[src/rtl/timer_chain_reader.sv]
// Master end of the timer daisy-chain: drives data_clock, samples the chain's serial
// output and presents one {enabled, timestamp} record per timer on a valid/ready port.
module timer_chain_reader #(
  parameter int NUM_TIMERS  = 4,
  parameter int HALF_PERIOD = 8,
  parameter int IDX_W       = (NUM_TIMERS > 1) ? $clog2(NUM_TIMERS) : 1
) (
  input  logic             clk,
  input  logic             reset,
  input  logic             start,
  output logic             busy,
  output logic             done,
  output logic             data_clock,
  output logic             data_shiftin,
  input  logic             data_shiftout,
  output logic [31:0]      word_data,
  output logic             word_enabled,
  output logic             word_triggered,
  output logic [IDX_W-1:0] word_index,
  output logic             word_valid,
  input  logic             word_ready
);

  typedef enum logic [1:0] {
    IDLE,
    LOW,
    HIGH,
    PRESENT
  } state_t;

  localparam int               PH_W      = $clog2(HALF_PERIOD);
  localparam logic [PH_W-1:0]  PH_LAST   = PH_W'(HALF_PERIOD - 1);
  localparam logic [IDX_W-1:0] LAST_WORD = IDX_W'(NUM_TIMERS - 1);
  localparam logic [5:0]       LAST_BIT  = 6'd32;
  localparam logic [31:0]      NO_TRIG   = 32'hFFFF_FFFE;

  state_t           state_q, state_d;
  logic [PH_W-1:0]  ph_q, ph_d;
  logic [5:0]       bit_q, bit_d;
  logic [IDX_W-1:0] wrd_q, wrd_d;
  logic [32:0]      sr_q, sr_d;
  logic             dclk_q, dclk_d;
  logic             done_q, done_d;

  always_ff @(posedge clk) begin
    if (!reset) begin
      state_q <= IDLE;
      ph_q    <= '0;
      bit_q   <= '0;
      wrd_q   <= '0;
      sr_q    <= '0;
      dclk_q  <= 1'b0;
      done_q  <= 1'b0;
    end else begin
      state_q <= state_d;
      ph_q    <= ph_d;
      bit_q   <= bit_d;
      wrd_q   <= wrd_d;
      sr_q    <= sr_d;
      dclk_q  <= dclk_d;
      done_q  <= done_d;
    end
  end

  always_comb begin
    state_d = state_q;
    ph_d    = ph_q;
    bit_d   = bit_q;
    wrd_d   = wrd_q;
    sr_d    = sr_q;
    done_d  = 1'b0;
    case (state_q)
      IDLE: begin
        if (start) begin
          bit_d   = '0;
          wrd_d   = '0;
          ph_d    = '0;
          state_d = LOW;
        end
      end
      LOW: begin
        // Sample on the last LOW cycle: as late as possible after the previous rising edge.
        if (ph_q == PH_LAST) begin
          ph_d = '0;
          sr_d = {data_shiftout, sr_q[32:1]};
          if (bit_q == LAST_BIT) begin
            state_d = PRESENT;
          end else begin
            bit_d   = bit_q + 6'd1;
            state_d = HIGH;
          end
        end else begin
          ph_d = ph_q + PH_W'(1);
        end
      end
      HIGH: begin
        if (ph_q == PH_LAST) begin
          ph_d    = '0;
          state_d = LOW;
        end else begin
          ph_d = ph_q + PH_W'(1);
        end
      end
      PRESENT: begin
        // The final record skips the HIGH phase, so no rising edge follows its last bit.
        if (word_ready) begin
          if (wrd_q == LAST_WORD) begin
            done_d  = 1'b1;
            state_d = IDLE;
          end else begin
            wrd_d   = wrd_q + IDX_W'(1);
            bit_d   = '0;
            ph_d    = '0;
            state_d = HIGH;
          end
        end
      end
      default: state_d = IDLE;
    endcase
    dclk_d = (state_d == HIGH);
  end

  assign busy           = (state_q != IDLE);
  assign done           = done_q;
  assign data_clock     = dclk_q;
  assign data_shiftin   = 1'b0;
  assign word_valid     = (state_q == PRESENT);
  assign word_data      = sr_q[32:1];
  assign word_enabled   = sr_q[0];
  assign word_triggered = (sr_q[32:1] != NO_TRIG);
  assign word_index     = wrd_q;

endmodule

[config.mk]
export PLATFORM = ihp-sg13g2
export DESIGN_NAME = timer_chain_reader
export DESIGN_NICKNAME = d
export VERILOG_FILES = /design/src/rtl/timer_chain_reader.sv
export SDC_FILE = /design/constraint.sdc
export NUM_CORES = 1
export LEC_CHECK = 0
export BUFFER_PORTS_ARGS = -buffer_cell sg13g2_buf_2
export CAP_MARGIN = 20
export CELL_PAD_IN_SITES_DETAIL_PLACEMENT = 1
export CELL_PAD_IN_SITES_GLOBAL_PLACEMENT = 2
export CORE_MARGIN = 25
export CORE_UTILIZATION = 39
export CTS_BUF_LIST = sg13g2_buf_4 sg13g2_buf_8 sg13g2_buf_16
export DETAILED_ROUTE_END_ITERATION = 8
export GPL_ROUTABILITY_DRIVEN = 0
export MAX_ROUTING_LAYER = Metal4
export PLACE_DENSITY_LB_ADDON = 0.1
export SLEW_MARGIN = 20
export SYNTH_ARGS = -nofsm -noshare
export SYNTH_HDL_FRONTEND = slang
export SYNTH_SLANG_ARGS = --single-unit
[constraint.sdc]
create_clock -name clk -period 1.9 [get_ports clk]
set_clock_uncertainty 0.2 [all_clocks]
set_input_delay 0 -clock clk [delete_from_list [all_inputs] [get_ports clk]]
set_output_delay 0 -clock clk [all_outputs]
set_load 0.05 [all_outputs]
### Word level (Yosys, flattened, before mapping)

Cells that the tools add are included.

| storage, ports and cells | value |
|---|---|
| register bits after elaboration | 48 |
| bits in latches | 0 |
| bits in writable memories | 0 |
| ROM bits | 0 |
| logic and storage cells | 56 |
| memories | 0 |

| cells by class | value |
|---|---|
| add/sub/neg operators | 3 |
| $mul | 0 |
| divide/modulo/power cells | 0 |
| $lt $le $gt $ge | 0 |
| eq/ne operators | 13 |
| shift operators | 0 |
| multiplexer cells | 23 |
| bitwise logic cells | 0 |
| reduce and logical (&&, ||, !) cells | 10 |

Operators by type and width:

| operator | number |
|---|---|
| != test 32 bit (second input constant) | 1 |
| 2-to-1 mux 6 bit | 5 |
| case mux 6 bit (3 select lines) | 1 |
| 2-to-1 mux 2 bit | 8 |
| 2-to-1 mux 3 bit | 4 |
| case mux 3 bit (3 select lines) | 1 |
| == test 2 bit (second input constant) | 4 |
| != test 2 bit (second input constant) | 4 |
| case mux 2 bit (4 select lines) | 1 |
| adder 6 x 1 -> 6 bit (second input constant) | 1 |
| == test 6 bit (second input constant) | 1 |
| AND reduction 3 bit | 2 |
| AND reduction 6 bit | 1 |
| case mux 2 bit (2 select lines) | 1 |
| AND reduction 4 bit | 1 |
| nonzero test 2 bit | 2 |
| adder 3 x 1 -> 3 bit (second input constant) | 1 |
| == test 3 bit (second input constant) | 1 |
| nonzero test 3 bit | 1 |
| adder 2 x 1 -> 2 bit (second input constant) | 1 |
| == test 2 x 1 -> 1 bit (second input constant) | 1 |
| zero test 2 bit | 1 |
| 2-to-1 mux 1 bit | 2 |
| != test 2 x 1 -> 1 bit (second input constant) | 1 |
| 2 further kinds | 2 |

### Depth between registers and ports, before layout

Gate-level depths: netlist (run 1).

| depth | value |
|---|---|
| depth in word-level cells | 5 |
| gate-level depth with buffers | 7 |
| depth with buffers taken out | 5 |

### Worst setup path after synthesis (run 1)

No wires, ideal clock.

| timing | value |
|---|---|
| kind | flip-flop to flip-flop |
| start | register ph_q[0] |
| end | register bit_q[1] |
| library setup time | 0.137 ns |
| arrival time | 0.896 ns |
| data required time | 1.563 ns |
| slack | 0.668 ns |
| stages on the path, launching flop included | 7 |
| clock period less this slack | 1.232 ns |
| cell sequence | dfrbpq_1 nand3_1 buf_2 or2_1 buf_4 o21ai_1 a221oi_1 |

| on the way | value |
|---|---|
| longest elaborated chain between the ends | 3 |

Ends and longest elaborated chain:

| what | RTL line | RTL |
|---|---|---|
| from (decl) | 38 | `logic [PH_W-1:0] ph_q, ph_d;` |
| from (signal assigned) | 56 | `ph_q <= ph_d;` |
| == test 3 bit | 83 | `if (ph_q == PH_LAST) begin` |
| != test 2 bit (no source line) | - |  |
| AND reduction 6 bit (no source line) | - |  |
| to (signal assigned) | 57 | `bit_q <= bit_d;` |
| to (decl) | 39 | `logic [5:0] bit_q, bit_d;` |

No other way between the ends.
A chain may end at the register's enable or synchronous reset.

### Worst setup path in the final report (run 1)

| timing | value |
|---|---|
| start | register ph_q[0] |
| end | register dclk_q, in the netlist data_clock |

| on the way | value |
|---|---|
| longest elaborated chain between the ends | 4 |
| elaborated cells between the ends (all ways) | 5 |
| classes of those cells | 2 x eq/ne; 3 x mux |

Ends and longest elaborated chain:

| what | RTL line | RTL |
|---|---|---|
| == test 3 bit (*) | 83, 97 |  |
| 2-to-1 mux 2 bit, on equally long branches | 97, 83 |  |
| case mux 2 bit (4 select lines) (*) | 72 | `case (state_q)` |
| == test 2 bit (*) | 120 | `dclk_d = (state_d == HIGH);` |
| to (signal assigned) | 60 | `dclk_q <= dclk_d;` |
| to (decl) | 42 | `logic dclk_q, dclk_d;` |

Mark *: on every way between the ends. The rest lies on a longest branch, timed or not.

==> results of run 1 <==
[worst max-delay path, delay by kind of cell (launching register included)]
kind | cells | cell delay (ns)
buffers and inverters | 1 | 0.40
DFF | 1 | 0.24
and+or+nand+nor | 4 | 0.55
[cells in the mapped netlist, drive strengths merged]
| cell | instances | area, um^2 |
|---|---|---|
| or3 | 1 | 12.70 |
| tiehi | 1 | 7.258 |
| inv | 12 | 65.32 |
| xnor2 | 1 | 14.52 |
| tielo | 1 | 7.258 |
| nand2b | 2 | 23.59 |
| nor4 | 5 | 54.43 |
| a221oi | 2 | 29.03 |
| dfrbpq | 48 | 2351 |
| nand4 | 11 | 119.8 |
| or2 | 2 | 18.14 |
| nor2b | 3 | 27.22 |
| a21oi | 43 | 390.1 |
| mux4 | 1 | 38.10 |
| nand3 | 3 | 27.22 |
| nand2 | 75 | 544.3 |
| nor2 | 7 | 54.43 |
| and4 | 1 | 14.52 |
| or4 | 1 | 14.52 |
| a22oi | 1 | 10.85 |
| xor2 | 1 | 14.52 |
| buf | 16 | 148.8 |
| nor3 | 4 | 36.29 |
| and3 | 2 | 25.40 |
| and2 | 4 | 36.29 |
| o21ai | 13 | 117.9 |
[registers in the layout, summed over array words and instances, names as in the netlist]
name        flops
state_q         2
sr_q           33
word_index      2
done            1
data_clock      1
ph_q            3
bit_q           6
[per-stage QoR]
step	hold WS (ns)	util, %	power, mW	setup WS, ns	instance area [um^2]
2_1_floorplan	-0.09424	-	1.425	0.6676	4545
3_3_place_gp	0.0005881	46.84	1.438	0.4215	4933
3_5_place_dp	0.001312	46.84	1.438	0.4038	4933
4_1_cts	0.1135	48.85	1.832	0.3912	5146
5_1_grt	0.1369	48.85	1.874	0.2577	5146
6_report	0.1079	48.85	1.815	0.3942	5146
[area by class of cell]
cell class	count	area, um^2	area share, %
Multi-Input combinational cell	183	1624	31.56
Inverter	12	65.32	1.269
Clock buffer	9	130.6	2.539
Timing Repair Buffer	68	618.7	12.02
Tie cell	49	355.6	6.911
Sequential cell	48	2351	45.70
[logic make-up (layout without fill, tap and decap cells)]
kind of cell,after synthesis,in the layout
AND/OR/NAND/NOR,121,121
other,2,49
AO/OA/AOI/OAI,59,59
multiplexers,1,1
XOR/XNOR,2,2
flip-flops,48,48
buffers and inverters,28,89
[worst paths after layout]
check,start,to,slack [ns],cells after the start
worst max-delay path,ph_q[0]$_SDFFE_PN0P_,data_clock$_SDFF_PN0_,0.39,5
worst min-delay path,sr_q[0]$_SDFFE_PN0P_,sr_q[0]$_SDFFE_PN0P_,0.11,2
worst max register to register,ph_q[0]$_SDFFE_PN0P_,data_clock$_SDFF_PN0_,0.39,5
worst min register to register,sr_q[0]$_SDFFE_PN0P_,sr_q[0]$_SDFFE_PN0P_,0.11,2
[layer usage]
layer	global-route usage, %	routed length [um]	part of all wire, %
Metal2	13.39	4770	56
Metal3	7.638	3641	43
Metal4	0	57	0.67
Metal5	-	0	0
[what timing repair did]
item / in CTS / in global routing
resized for setup: 0 / 0
hold buffers: 5 / 0
hold endpoints to repair: 15 / 0
[power by group through the flow]
| stage | Combinational, mW | Clock (mW) | Sequential [mW] |
|---|---|---|---|
| global placement | 0.0511 | 0 | 1.39 |
| detailed placement | 0.0510 | 0 | 1.39 |
| floorplan | 0.0391 | 0 | 1.39 |
| CTS | 0.0562 | 0.409 | 1.37 |
| finish | 0.0565 | 0.390 | 1.37 |
| global route | 0.0652 | 0.443 | 1.37 |
==> summary.txt, run 1 <==
Synthesis
  – Sequential area share after synthesis: 55.93%
  – Synth unique cells: 31
  – XOR/XNOR share of the synthesized area: 0.6906%
  – Post-Synthesis Cell Area: 0.004204 mm^2
  – Mean area per synthesized cell: 16.11 um^2
  – Ys Warns: 1
  – Cell count after synthesis: 261
  – Largest family of logic cells by synthesized area: simple AND/OR/NAND/NOR gates
  – Post-synthesis compound-gate area fraction: 13.03%
  – Flops & latches, synth: 48
  – Simple-gate area share of the yosys netlist: 24.00%
  – Mux contribution to synthesized area: 0.9064%

Final layout
  – Commonest non-fill, non-tap cells in the layout: nand2_1, dfrbpq_1, tiehi
  – Ant. Diodes: 0
  – # fillers: 750
  – Fin cells: 369
  – P&R area growth vs syn: 22.40%
  – Most common cell after layout, fill and taps aside: nand2_1
  – Final nets: 376
  – Share of cells above drive strength 1: 14.91%

Power
  – Clock power frac: 21.5%
  – P_int: 1.556 mW
  – Net Sw Power: 0.2589 mW
  – Logic pwr share: 3.1%
  – Maximum vdd drop: 2.736 mV
  – P_leak: 320.3 nW
  – Power per cell area: 352.7 mW/mm^2
  – Switching Share: 14.27%
  – Sequential fraction of design power: 75.4%

Timing
  – Hold Vio Cnt, Final: 0
  – Setup TNS: 0 ns
  – Max-slew violations: 0
  – Min cycle time layout: 1.506 ns
  – Fmax: 664.1 MHz
  – Rel. slew slack: 87.68%
  – Worst-margin pin slew: 0.3089 ns
  – RSZ-0062 raised after global routing: false
  – Max-fanout violation count: 0
  – Final worst-path cycle share: 79.25%
  – Final Setup Violations: 0

Global routing
  – Gr ovfl total: 0
  – Largest net degree at the start of global routing: 9
  – First-pass GRT wire length: 13.72 mm
  – Total track usage: 7.068%
  – Vias in the first global route: 2141
  – Antenna violations before repair: 0

Setup path
  – Crit-path max FO: 7
  – CP peak stage delay: 0.40 ns
  – Worst path slowest cell: dlygate4sd3_1
  – Startpoint Class: register
  – Worst setup EP type: register
  – Critical-path cell list: nand3_1, nor2b_1, nor3_1, dlygate4sd3_1, and2_1
  – Crit path DAT: 1.43 ns
  – CP Class: register to register
  – Worst EP required: 1.82 ns

Place
  – Hpwl dp: 6.719 mm
  – Dpl cells: 355
  – Input/output buffers: 44

Floorplanning
  – Site Rows: 27
  – Io pins: 46
  – Die area: 0.02366 mm^2
  – Initial Utilization: 39.91%
  – Die Span Y: 153.8 um
  – Tap Cells: 0
  – Placeable core area: 0.01053 mm^2
  – Die width: 153.8 um

Hold path
  – Min-Delay Path Class: register to register

CTS
  – TritonCTS clock tree: built
  – CTS Sinks: 48
  – Max clock buf depth: 2
  – Clock root cell: buf_4
  – CTS H-Tree Depth: 3
  – Clock transition at path regs: 0.04 ns
  – Post CTS Setup Buffer Count: 0
  – TritonCTS Buffers: 9
  – Clock Latency Late Sink: 0.24 ns

Drt
  – Routed vias: 1974
  – TritonRoute pass-1 iters: 4
  – Vias/cell: 5.350
  – Post-route ant nets: 0
  – Post-DR wirelength/cell: 22.95 um
  – Starting DRT DRC Count: 82
  – DRC Markers: 0
  – DRT Wirelength: 8.469 mm

Run status
  – Status: finished clean

Run
  – Max_cap viols: 0
Note: power is estimated with default switching activity, not from simulation.
==> run 2: changes to the inputs <==
Settings changed: CORE_UTILIZATION 39 to 33.
Clock period 1.9 ns to 1.25 ns, I/O delays scaled along.
==> run 2 against run 1 <==
  * Routed wire length rose by 8.7%
  * Final cell count rose by 6.5%
  * Utilization shrank 4.3 points
  * Sequential power is 52% higher
  * First-iteration DRC count increased by 20%
  * Die area rose by 12%
  * Largest power group unchanged
  * Critical path type is now register to output port
  * Sequential share of layout area is 2.5 points lower
  * Flip-flop and latch count did not move
  * Global-route usage fell by 0.18 points
==> summary.txt, run 2 (synthesis gave the netlist of run 1 again) <==
Run status
  – Status: finished clean

Floorplanning
  – Tap Cells: 0 (unchanged)
  – Initial Utilization: 34.14% (-5.8 points)
  – Site Rows: 29 (+7.4%)
  – Placeable core area: 0.01231 mm^2 (+17%)
  – Die area: 0.02653 mm^2 (+12%)
  – Die width: 162.9 um (+5.9%)
  – Io pins: 46 (unchanged)
  – Die Span Y: 162.9 um (+5.9%)

Timing
  – Final Setup Violations: 0 (unchanged)
  – RSZ-0062 raised after global routing: true
  – Rel. slew slack: 92.57% (+4.9 points)
  – Hold Vio Cnt, Final: 0 (unchanged)
  – Max-fanout violation count: 0 (unchanged)
  – Min cycle time layout: 1.214 ns
  – Final worst-path cycle share: 97.09%
  – Max-slew violations: 0 (unchanged)
  – Fmax: 824.0 MHz
  – Final setup margin: 0.03634 ns (-0.3578 ns)
  – Worst-margin pin slew: 0.1864 ns (-0.1225 ns)

Setup path
  – Crit-path max FO: 4 (-3)
  – Reg-to-Reg End: bit_q[2]$_SDFFE_PN0P_
  – Worst path slowest cell: dfrbpq_2
  – Crit path DAT: 1.01 ns (-0.42 ns)
  – CP peak stage delay: 0.21 ns (-0.19 ns)
  – Worst setup EP type: output port
  – FF-to-FF setup slack: 0.08 ns (-0.31 ns)
  – CP Class: register to output port
  – Worst EP required: 1.05 ns (-0.77 ns)
  – R2R cell count: 5 (unchanged)
  – Critical-path cell list: nand4_1, nor4_2, nand2_2, buf_8
  – Startpoint Class: register
  – Worst R2R Start: ph_q[1]$_SDFFE_PN0P_

Final layout
  – Final nets: 400 (+6.4%)
  – Largest register by flop count: sr_q
  – Share of cells above drive strength 1: 22.90% (+8.0 points)
  – Max reg flops: 33 (unchanged)
  – Most common cell after layout, fill and taps aside: nand2_1
  – Ant. Diodes: 0 (unchanged)
  – # fillers: 888 (+18%)
  – Commonest non-fill, non-tap cells in the layout: nand2_1, buf_2, tiehi
  – Largest registers: sr_q x33, bit_q x6, ph_q x3
  – P&R area growth vs syn: 30.56%

CTS
  – TritonCTS Buffers: 9 (unchanged)
  – Clock Latency Late Sink: 0.23 ns (about the same)
  – Max clock buf depth: 2 (unchanged)
  – Clock transition at path regs: 0.05 ns (about the same)
  – CTS Sinks: 48 (unchanged)
  – CTS H-Tree Depth: 3 (unchanged)
  – TritonCTS clock tree: built
  – Clock root cell: buf_4

Hold path
  – Hold EP: ph_q[2]$_SDFFE_PN0P_
  – Hold Path Stages: 2 (unchanged)
  – Min-delay src: ph_q[2]$_SDFFE_PN0P_
  – Min-Delay Path Class: register to register

Power
  – P_leak: 413.1 nW (+29%)
  – Power per cell area: 506.2 mW/mm^2 (+43%)
  – Maximum vdd drop: 5.148 mV (+88%)
  – Total chip power: 2.778 mW (+53%)

Drt
  – Post-route ant nets: 0 (unchanged)
  – TritonRoute pass-1 iters: 4 (unchanged)
  – Routed vias: 2051 (+3.9%)
  – DRC Markers: 0 (unchanged)
  – Starting DRT DRC Count: 98 (+20%)
  – DRT Wirelength: 9.205 mm (+8.7%)
  – Post-DR wirelength/cell: 23.42 um (+2.1%)
  – Vias/cell: 5.219 (-2.4%)

Place
  – Input/output buffers: 44 (unchanged)
  – Hpwl dp: 7.099 mm (+5.6%)
  – Place WS: -0.02696 ns (-0.4307 ns)

Global routing
  – Largest net degree at the start of global routing: 9 (unchanged)
  – Total track usage: 6.889% (-0.18 points)
  – Antenna violations before repair: 0 (unchanged)
  – Vias in the first global route: 2252 (+5.2%)
  – Gr ovfl total: 0 (unchanged)
  – First-pass GRT wire length: 14.82 mm (+8.0%)

Run
  – Max_cap viols: 0 (unchanged)
[run 2: worst max-delay path by stage]
stage | startpoint | endpoint | cells after the start
detailed placement | ph_q[2]$_SDFFE_PN0P_ | sr_q[11]$_SDFFE_PN0P_ | 6
finish | sr_q[25]$_SDFFE_PN0P_ | word_triggered | 4
floorplan | ph_q[0]$_SDFFE_PN0P_ | bit_q[1]$_SDFFE_PN0P_ | 6
CTS | sr_q[23]$_SDFFE_PN0P_ | word_triggered | 4
global placement | bit_q[2]$_SDFFE_PN0P_ | bit_q[2]$_SDFFE_PN0P_ | 5
global route | sr_q[12]$_SDFFE_PN0P_ | word_triggered | 4
[run 2: worst max-delay path, delay by kind of cell, from the launching register on]
| family | cells | cell delay, ns |
|---|---|---|
| buffers and inverters | 1 | 0.10 |
| DFF | 1 | 0.21 |
| and+or+nand+nor | 3 | 0.47 |
[run 2: cell type report]
cell class,count,area (um^2),share of cell area (%)
Multi-Input combinational cell,183,1677,30.55
Inverter,12,65.32,1.190
Sequential cell,48,2371,43.21
Clock buffer,9,130.6,2.380
Tie cell,49,355.6,6.479
Timing Repair Buffer,92,889.1,16.20
[run 2: power breakdown]
group          internal, mW  switching (mW)  total (mW)
Sequential             2.08         0.00168        2.08
Combinational        0.0303          0.0699       0.100
Clock                 0.265           0.334       0.600
[run 2: layer usage]
layer / GRT usage [%] / vias to the layer above / routed length, um
Metal5: - / - / 0
Metal4: 0 / 0 / 5
Metal3: 7.707 / 4 / 3992
Metal2: 12.72 / 908 / 5207
Metal1: - / 1139 / -
[run 2: per-stage QoR]
| step | hold WS (ns) | util [%] | setup TNS (ns) | cell area, um^2 | cells |
|---|---|---|---|---|---|
| global placement | 0.001235 | 41.36 | 0 | 5093 | 372 |
| global route | 0.1392 | 44.58 | -0.09437 | 5489 | 393 |
| detailed placement | 0.004849 | 41.36 | -0.04290 | 5093 | 372 |
| finish | 0.1173 | 44.58 | 0 | 5489 | 393 |
| floorplan | -0.09424 | - | 0 | 4545 | 308 |
| CTS | 0.1258 | 43.32 | -0.04583 | 5334 | 386 |
[run 2: timing repair]
action                                  CTS  global route
resized for setup                         2            27
hold buffers                              4             0
endpoints found under the setup margin   26            43
setup buffers                             1             7
pin swaps                                 3             9
hold endpoints to repair                 15             0
==> run 3: changes to the inputs <==
Settings changed: CORE_ASPECT_RATIO from default to 1.4, PLACE_DENSITY from default to 0.75, PLACE_DENSITY_LB_ADDON 0.1 to default.
==> run 3 against run 2 <==
  * Fmax decreased by 0.18%
  * Combinational power about the same
  * Total power about the same
  * Critical path depth increased by 1
  * Non-clock buffer count increased by 2
  * Worst hold slack got worse by 0.014 ns
  * Clock-buffer cell count unchanged
  * Clock power increased by 0.7%
  * Flip-flop and latch count unchanged
  * Sequential power about the same
==> summary.txt, run 3 (synthesis gave the netlist of run 1 again) <==
Drt
  – Routed vias: 2074 (+1.1%)
  – Starting DRT DRC Count: 85 (-13%)
  – TritonRoute pass-1 iters: 5 (+1)
  – DRT Wirelength: 9.147 mm (-0.63%)
  – Vias/cell: 5.251 (+0.61%)
  – Post-route ant nets: 0 (unchanged)
  – Post-DR wirelength/cell: 23.16 um (-1.1%)
  – DRC Markers: 0 (unchanged)

Place
  – Hpwl dp: 7.188 mm (+1.3%)
  – Input/output buffers: 44 (unchanged)
  – Placed Area: 0.005091 mm^2 (about the same)

Timing
  – Hold WS: 0.1037 ns (-0.01361 ns)
  – RSZ-0062 raised after global routing: true
  – Max-slew violations: 0 (unchanged)
  – Hold Vio Cnt, Final: 0 (unchanged)
  – Worst-margin pin slew: 0.1818 ns (-0.004594 ns)
  – Final Setup Violations: 0 (unchanged)
  – Final worst-path cycle share: 97.26% (+0.17 points)
  – Rel. slew slack: 92.75% (+0.18 points)
  – Min cycle time layout: 1.216 ns (+0.002143 ns)
  – Max-fanout violation count: 0 (unchanged)
  – Fmax: 822.5 MHz (-0.18%)

CTS
  – TritonCTS clock tree: built
  – Clock transition at path regs: 0.05 ns (about the same)
  – CTS H-Tree Depth: 3 (unchanged)
  – Max clock buf depth: 2 (unchanged)
  – CTS Sinks: 48 (unchanged)
  – Clock Latency Late Sink: 0.23 ns (about the same)
  – TritonCTS Buffers: 9 (unchanged)
  – Clock root cell: buf_4

Setup path
  – Buf/Inv on CP: 1 (unchanged)
  – Worst path slowest cell: dfrbpq_1
  – Crit path DAT: 1.13 ns (+0.12 ns)
  – Worst setup EP type: register
  – Worst EP required: 1.16 ns (+0.11 ns)
  – CP Class: register to register
  – CP peak stage delay: 0.19 ns (-0.02 ns)
  – Crit-path leading delay family: simple AND/OR/NAND/NOR gates
  – Crit-path max FO: 4 (unchanged)
  – Startpoint Class: register
  – Critical-path cell list: nand3_1, or2_1, o21ai_1, buf_2, a21oi_2

Final layout
  – Final instance area: 0.005516 mm^2 (+0.50%)
  – Register Area: 0.002370 mm^2 (about the same)
  – Final nets: 402 (+0.50%)
  – Multi-input gate area: 0.001682 mm^2 (+0.32%)
  – Commonest non-fill, non-tap cells in the layout: nand2_1, tiehi, buf_2
  – Largest register by flop count: sr_q
  – # fillers: 882 (-0.68%)
  – Share of cells above drive strength 1: 22.28% (-0.62 points)
  – Ant. Diodes: 0 (unchanged)
  – Largest registers: sr_q x33, bit_q x6, ph_q x3
  – Most common cell after layout, fill and taps aside: nand2_1
  – Max reg flops: 33 (unchanged)
  – P&R area growth vs syn: 31.20%

Floorplanning
  – Tap Cells: 0 (unchanged)
  – Site Rows: 34 (+17%)
  – Die area: 0.02669 mm^2 (+0.60%)
  – Initial Utilization: 34.59% (+0.45 points)
  – Placeable core area: 0.01215 mm^2 (-1.3%)
  – Die width: 145.4 um (-11%)
  – Io pins: 46 (unchanged)
  – Die Span Y: 183.5 um (+13%)

Global routing
  – Antenna violations before repair: 0 (unchanged)
  – Total track usage: 6.820% (-0.069 points)
  – Gr ovfl total: 0 (unchanged)
  – First-pass GRT wire length: 14.68 mm (-0.92%)
  – Vias in the first global route: 2201 (-2.3%)
  – Largest net degree at the start of global routing: 9 (unchanged)

Run status
  – Status: finished clean

Run
  – Max_cap viols: 0 (unchanged)

Hold path
  – Min-Delay Path Class: register to register

Power
  – P_leak: 398.7 nW (-3.5%)
  – Maximum vdd drop: 3.850 mV (-25%)
  – Power per cell area: 504.0 mW/mm^2 (-0.44%)
  – Total chip power: 2.780 mW (about the same)
run 3: area by class of cell:
cell class                 instances  share of cell area (%)
timing repair buffer              94                   16.55
tie                               49                   6.447
inverter                          12                   1.184
clock buffer                       9                   2.368
sequential                        48                   42.96
multi-input combinational        183                   30.49
run 3: timing repair:
action / in CTS / in global routing
pin swaps: 6 / 15
setup endpoints to repair: 24 / 37
setup buffers: 1 / 10
endpoints found under the hold margin: 16 / 0
gates resized for setup: 7 / 27
hold buffers: 4 / 0
run 3: path summary, 6_finish.rpt:
| path | startpoint | endpoint | slack (ns) | depth (start not counted) |
|---|---|---|---|---|
| max | ph_q[0]$_SDFFE_PN0P_ | bit_q[4]$_SDFFE_PN0P_ | 0.03 | 5 |
| min | sr_q[0]$_SDFFE_PN0P_ | sr_q[0]$_SDFFE_PN0P_ | 0.10 | 2 |
| max reg2reg | ph_q[0]$_SDFFE_PN0P_ | bit_q[4]$_SDFFE_PN0P_ | 0.03 | 5 |
| min reg2reg | sr_q[0]$_SDFFE_PN0P_ | sr_q[0]$_SDFFE_PN0P_ | 0.10 | 2 |
run 3: report_power, final:
group | internal [mW] | switching [mW] | total (mW)
Combinational | 0.0292 | 0.0674 | 0.0966
Sequential | 2.08 | 0.00193 | 2.08
Clock | 0.265 | 0.339 | 0.604
Total | 2.37 | 0.408 | 2.78
run 3: per-layer routing:
metal	vias to the layer above	global-route usage, %	wire [um]
Metal5	-	-	0
Metal4	0	0	38
Metal1	1146	-	-
Metal2	919	13.75	5471
Metal3	9	6.733	3637
run 3: worst register-to-register path, stage delays in order, from the launching register on:
cell      delay (ns)
dfrbpq_1        0.19
nand3_1         0.15
or2_1           0.19
o21ai_1         0.15
buf_2           0.15
a21oi_2         0.06
run 3: per-stage QoR:
step | instances | TNS, ns | setup WS (ns) | util (%)
after floorplan | 308 | 0 | 0.01758 | -
after global placement | 371 | 0 | 0.01029 | 41.89
after detailed placement | 371 | -0.004305 | -0.004305 | 41.89
after CTS | 385 | -0.009471 | -0.009471 | 43.77
after global routing | 395 | -0.7423 | -0.07705 | 45.39
final | 395 | 0 | 0.03419 | 45.39
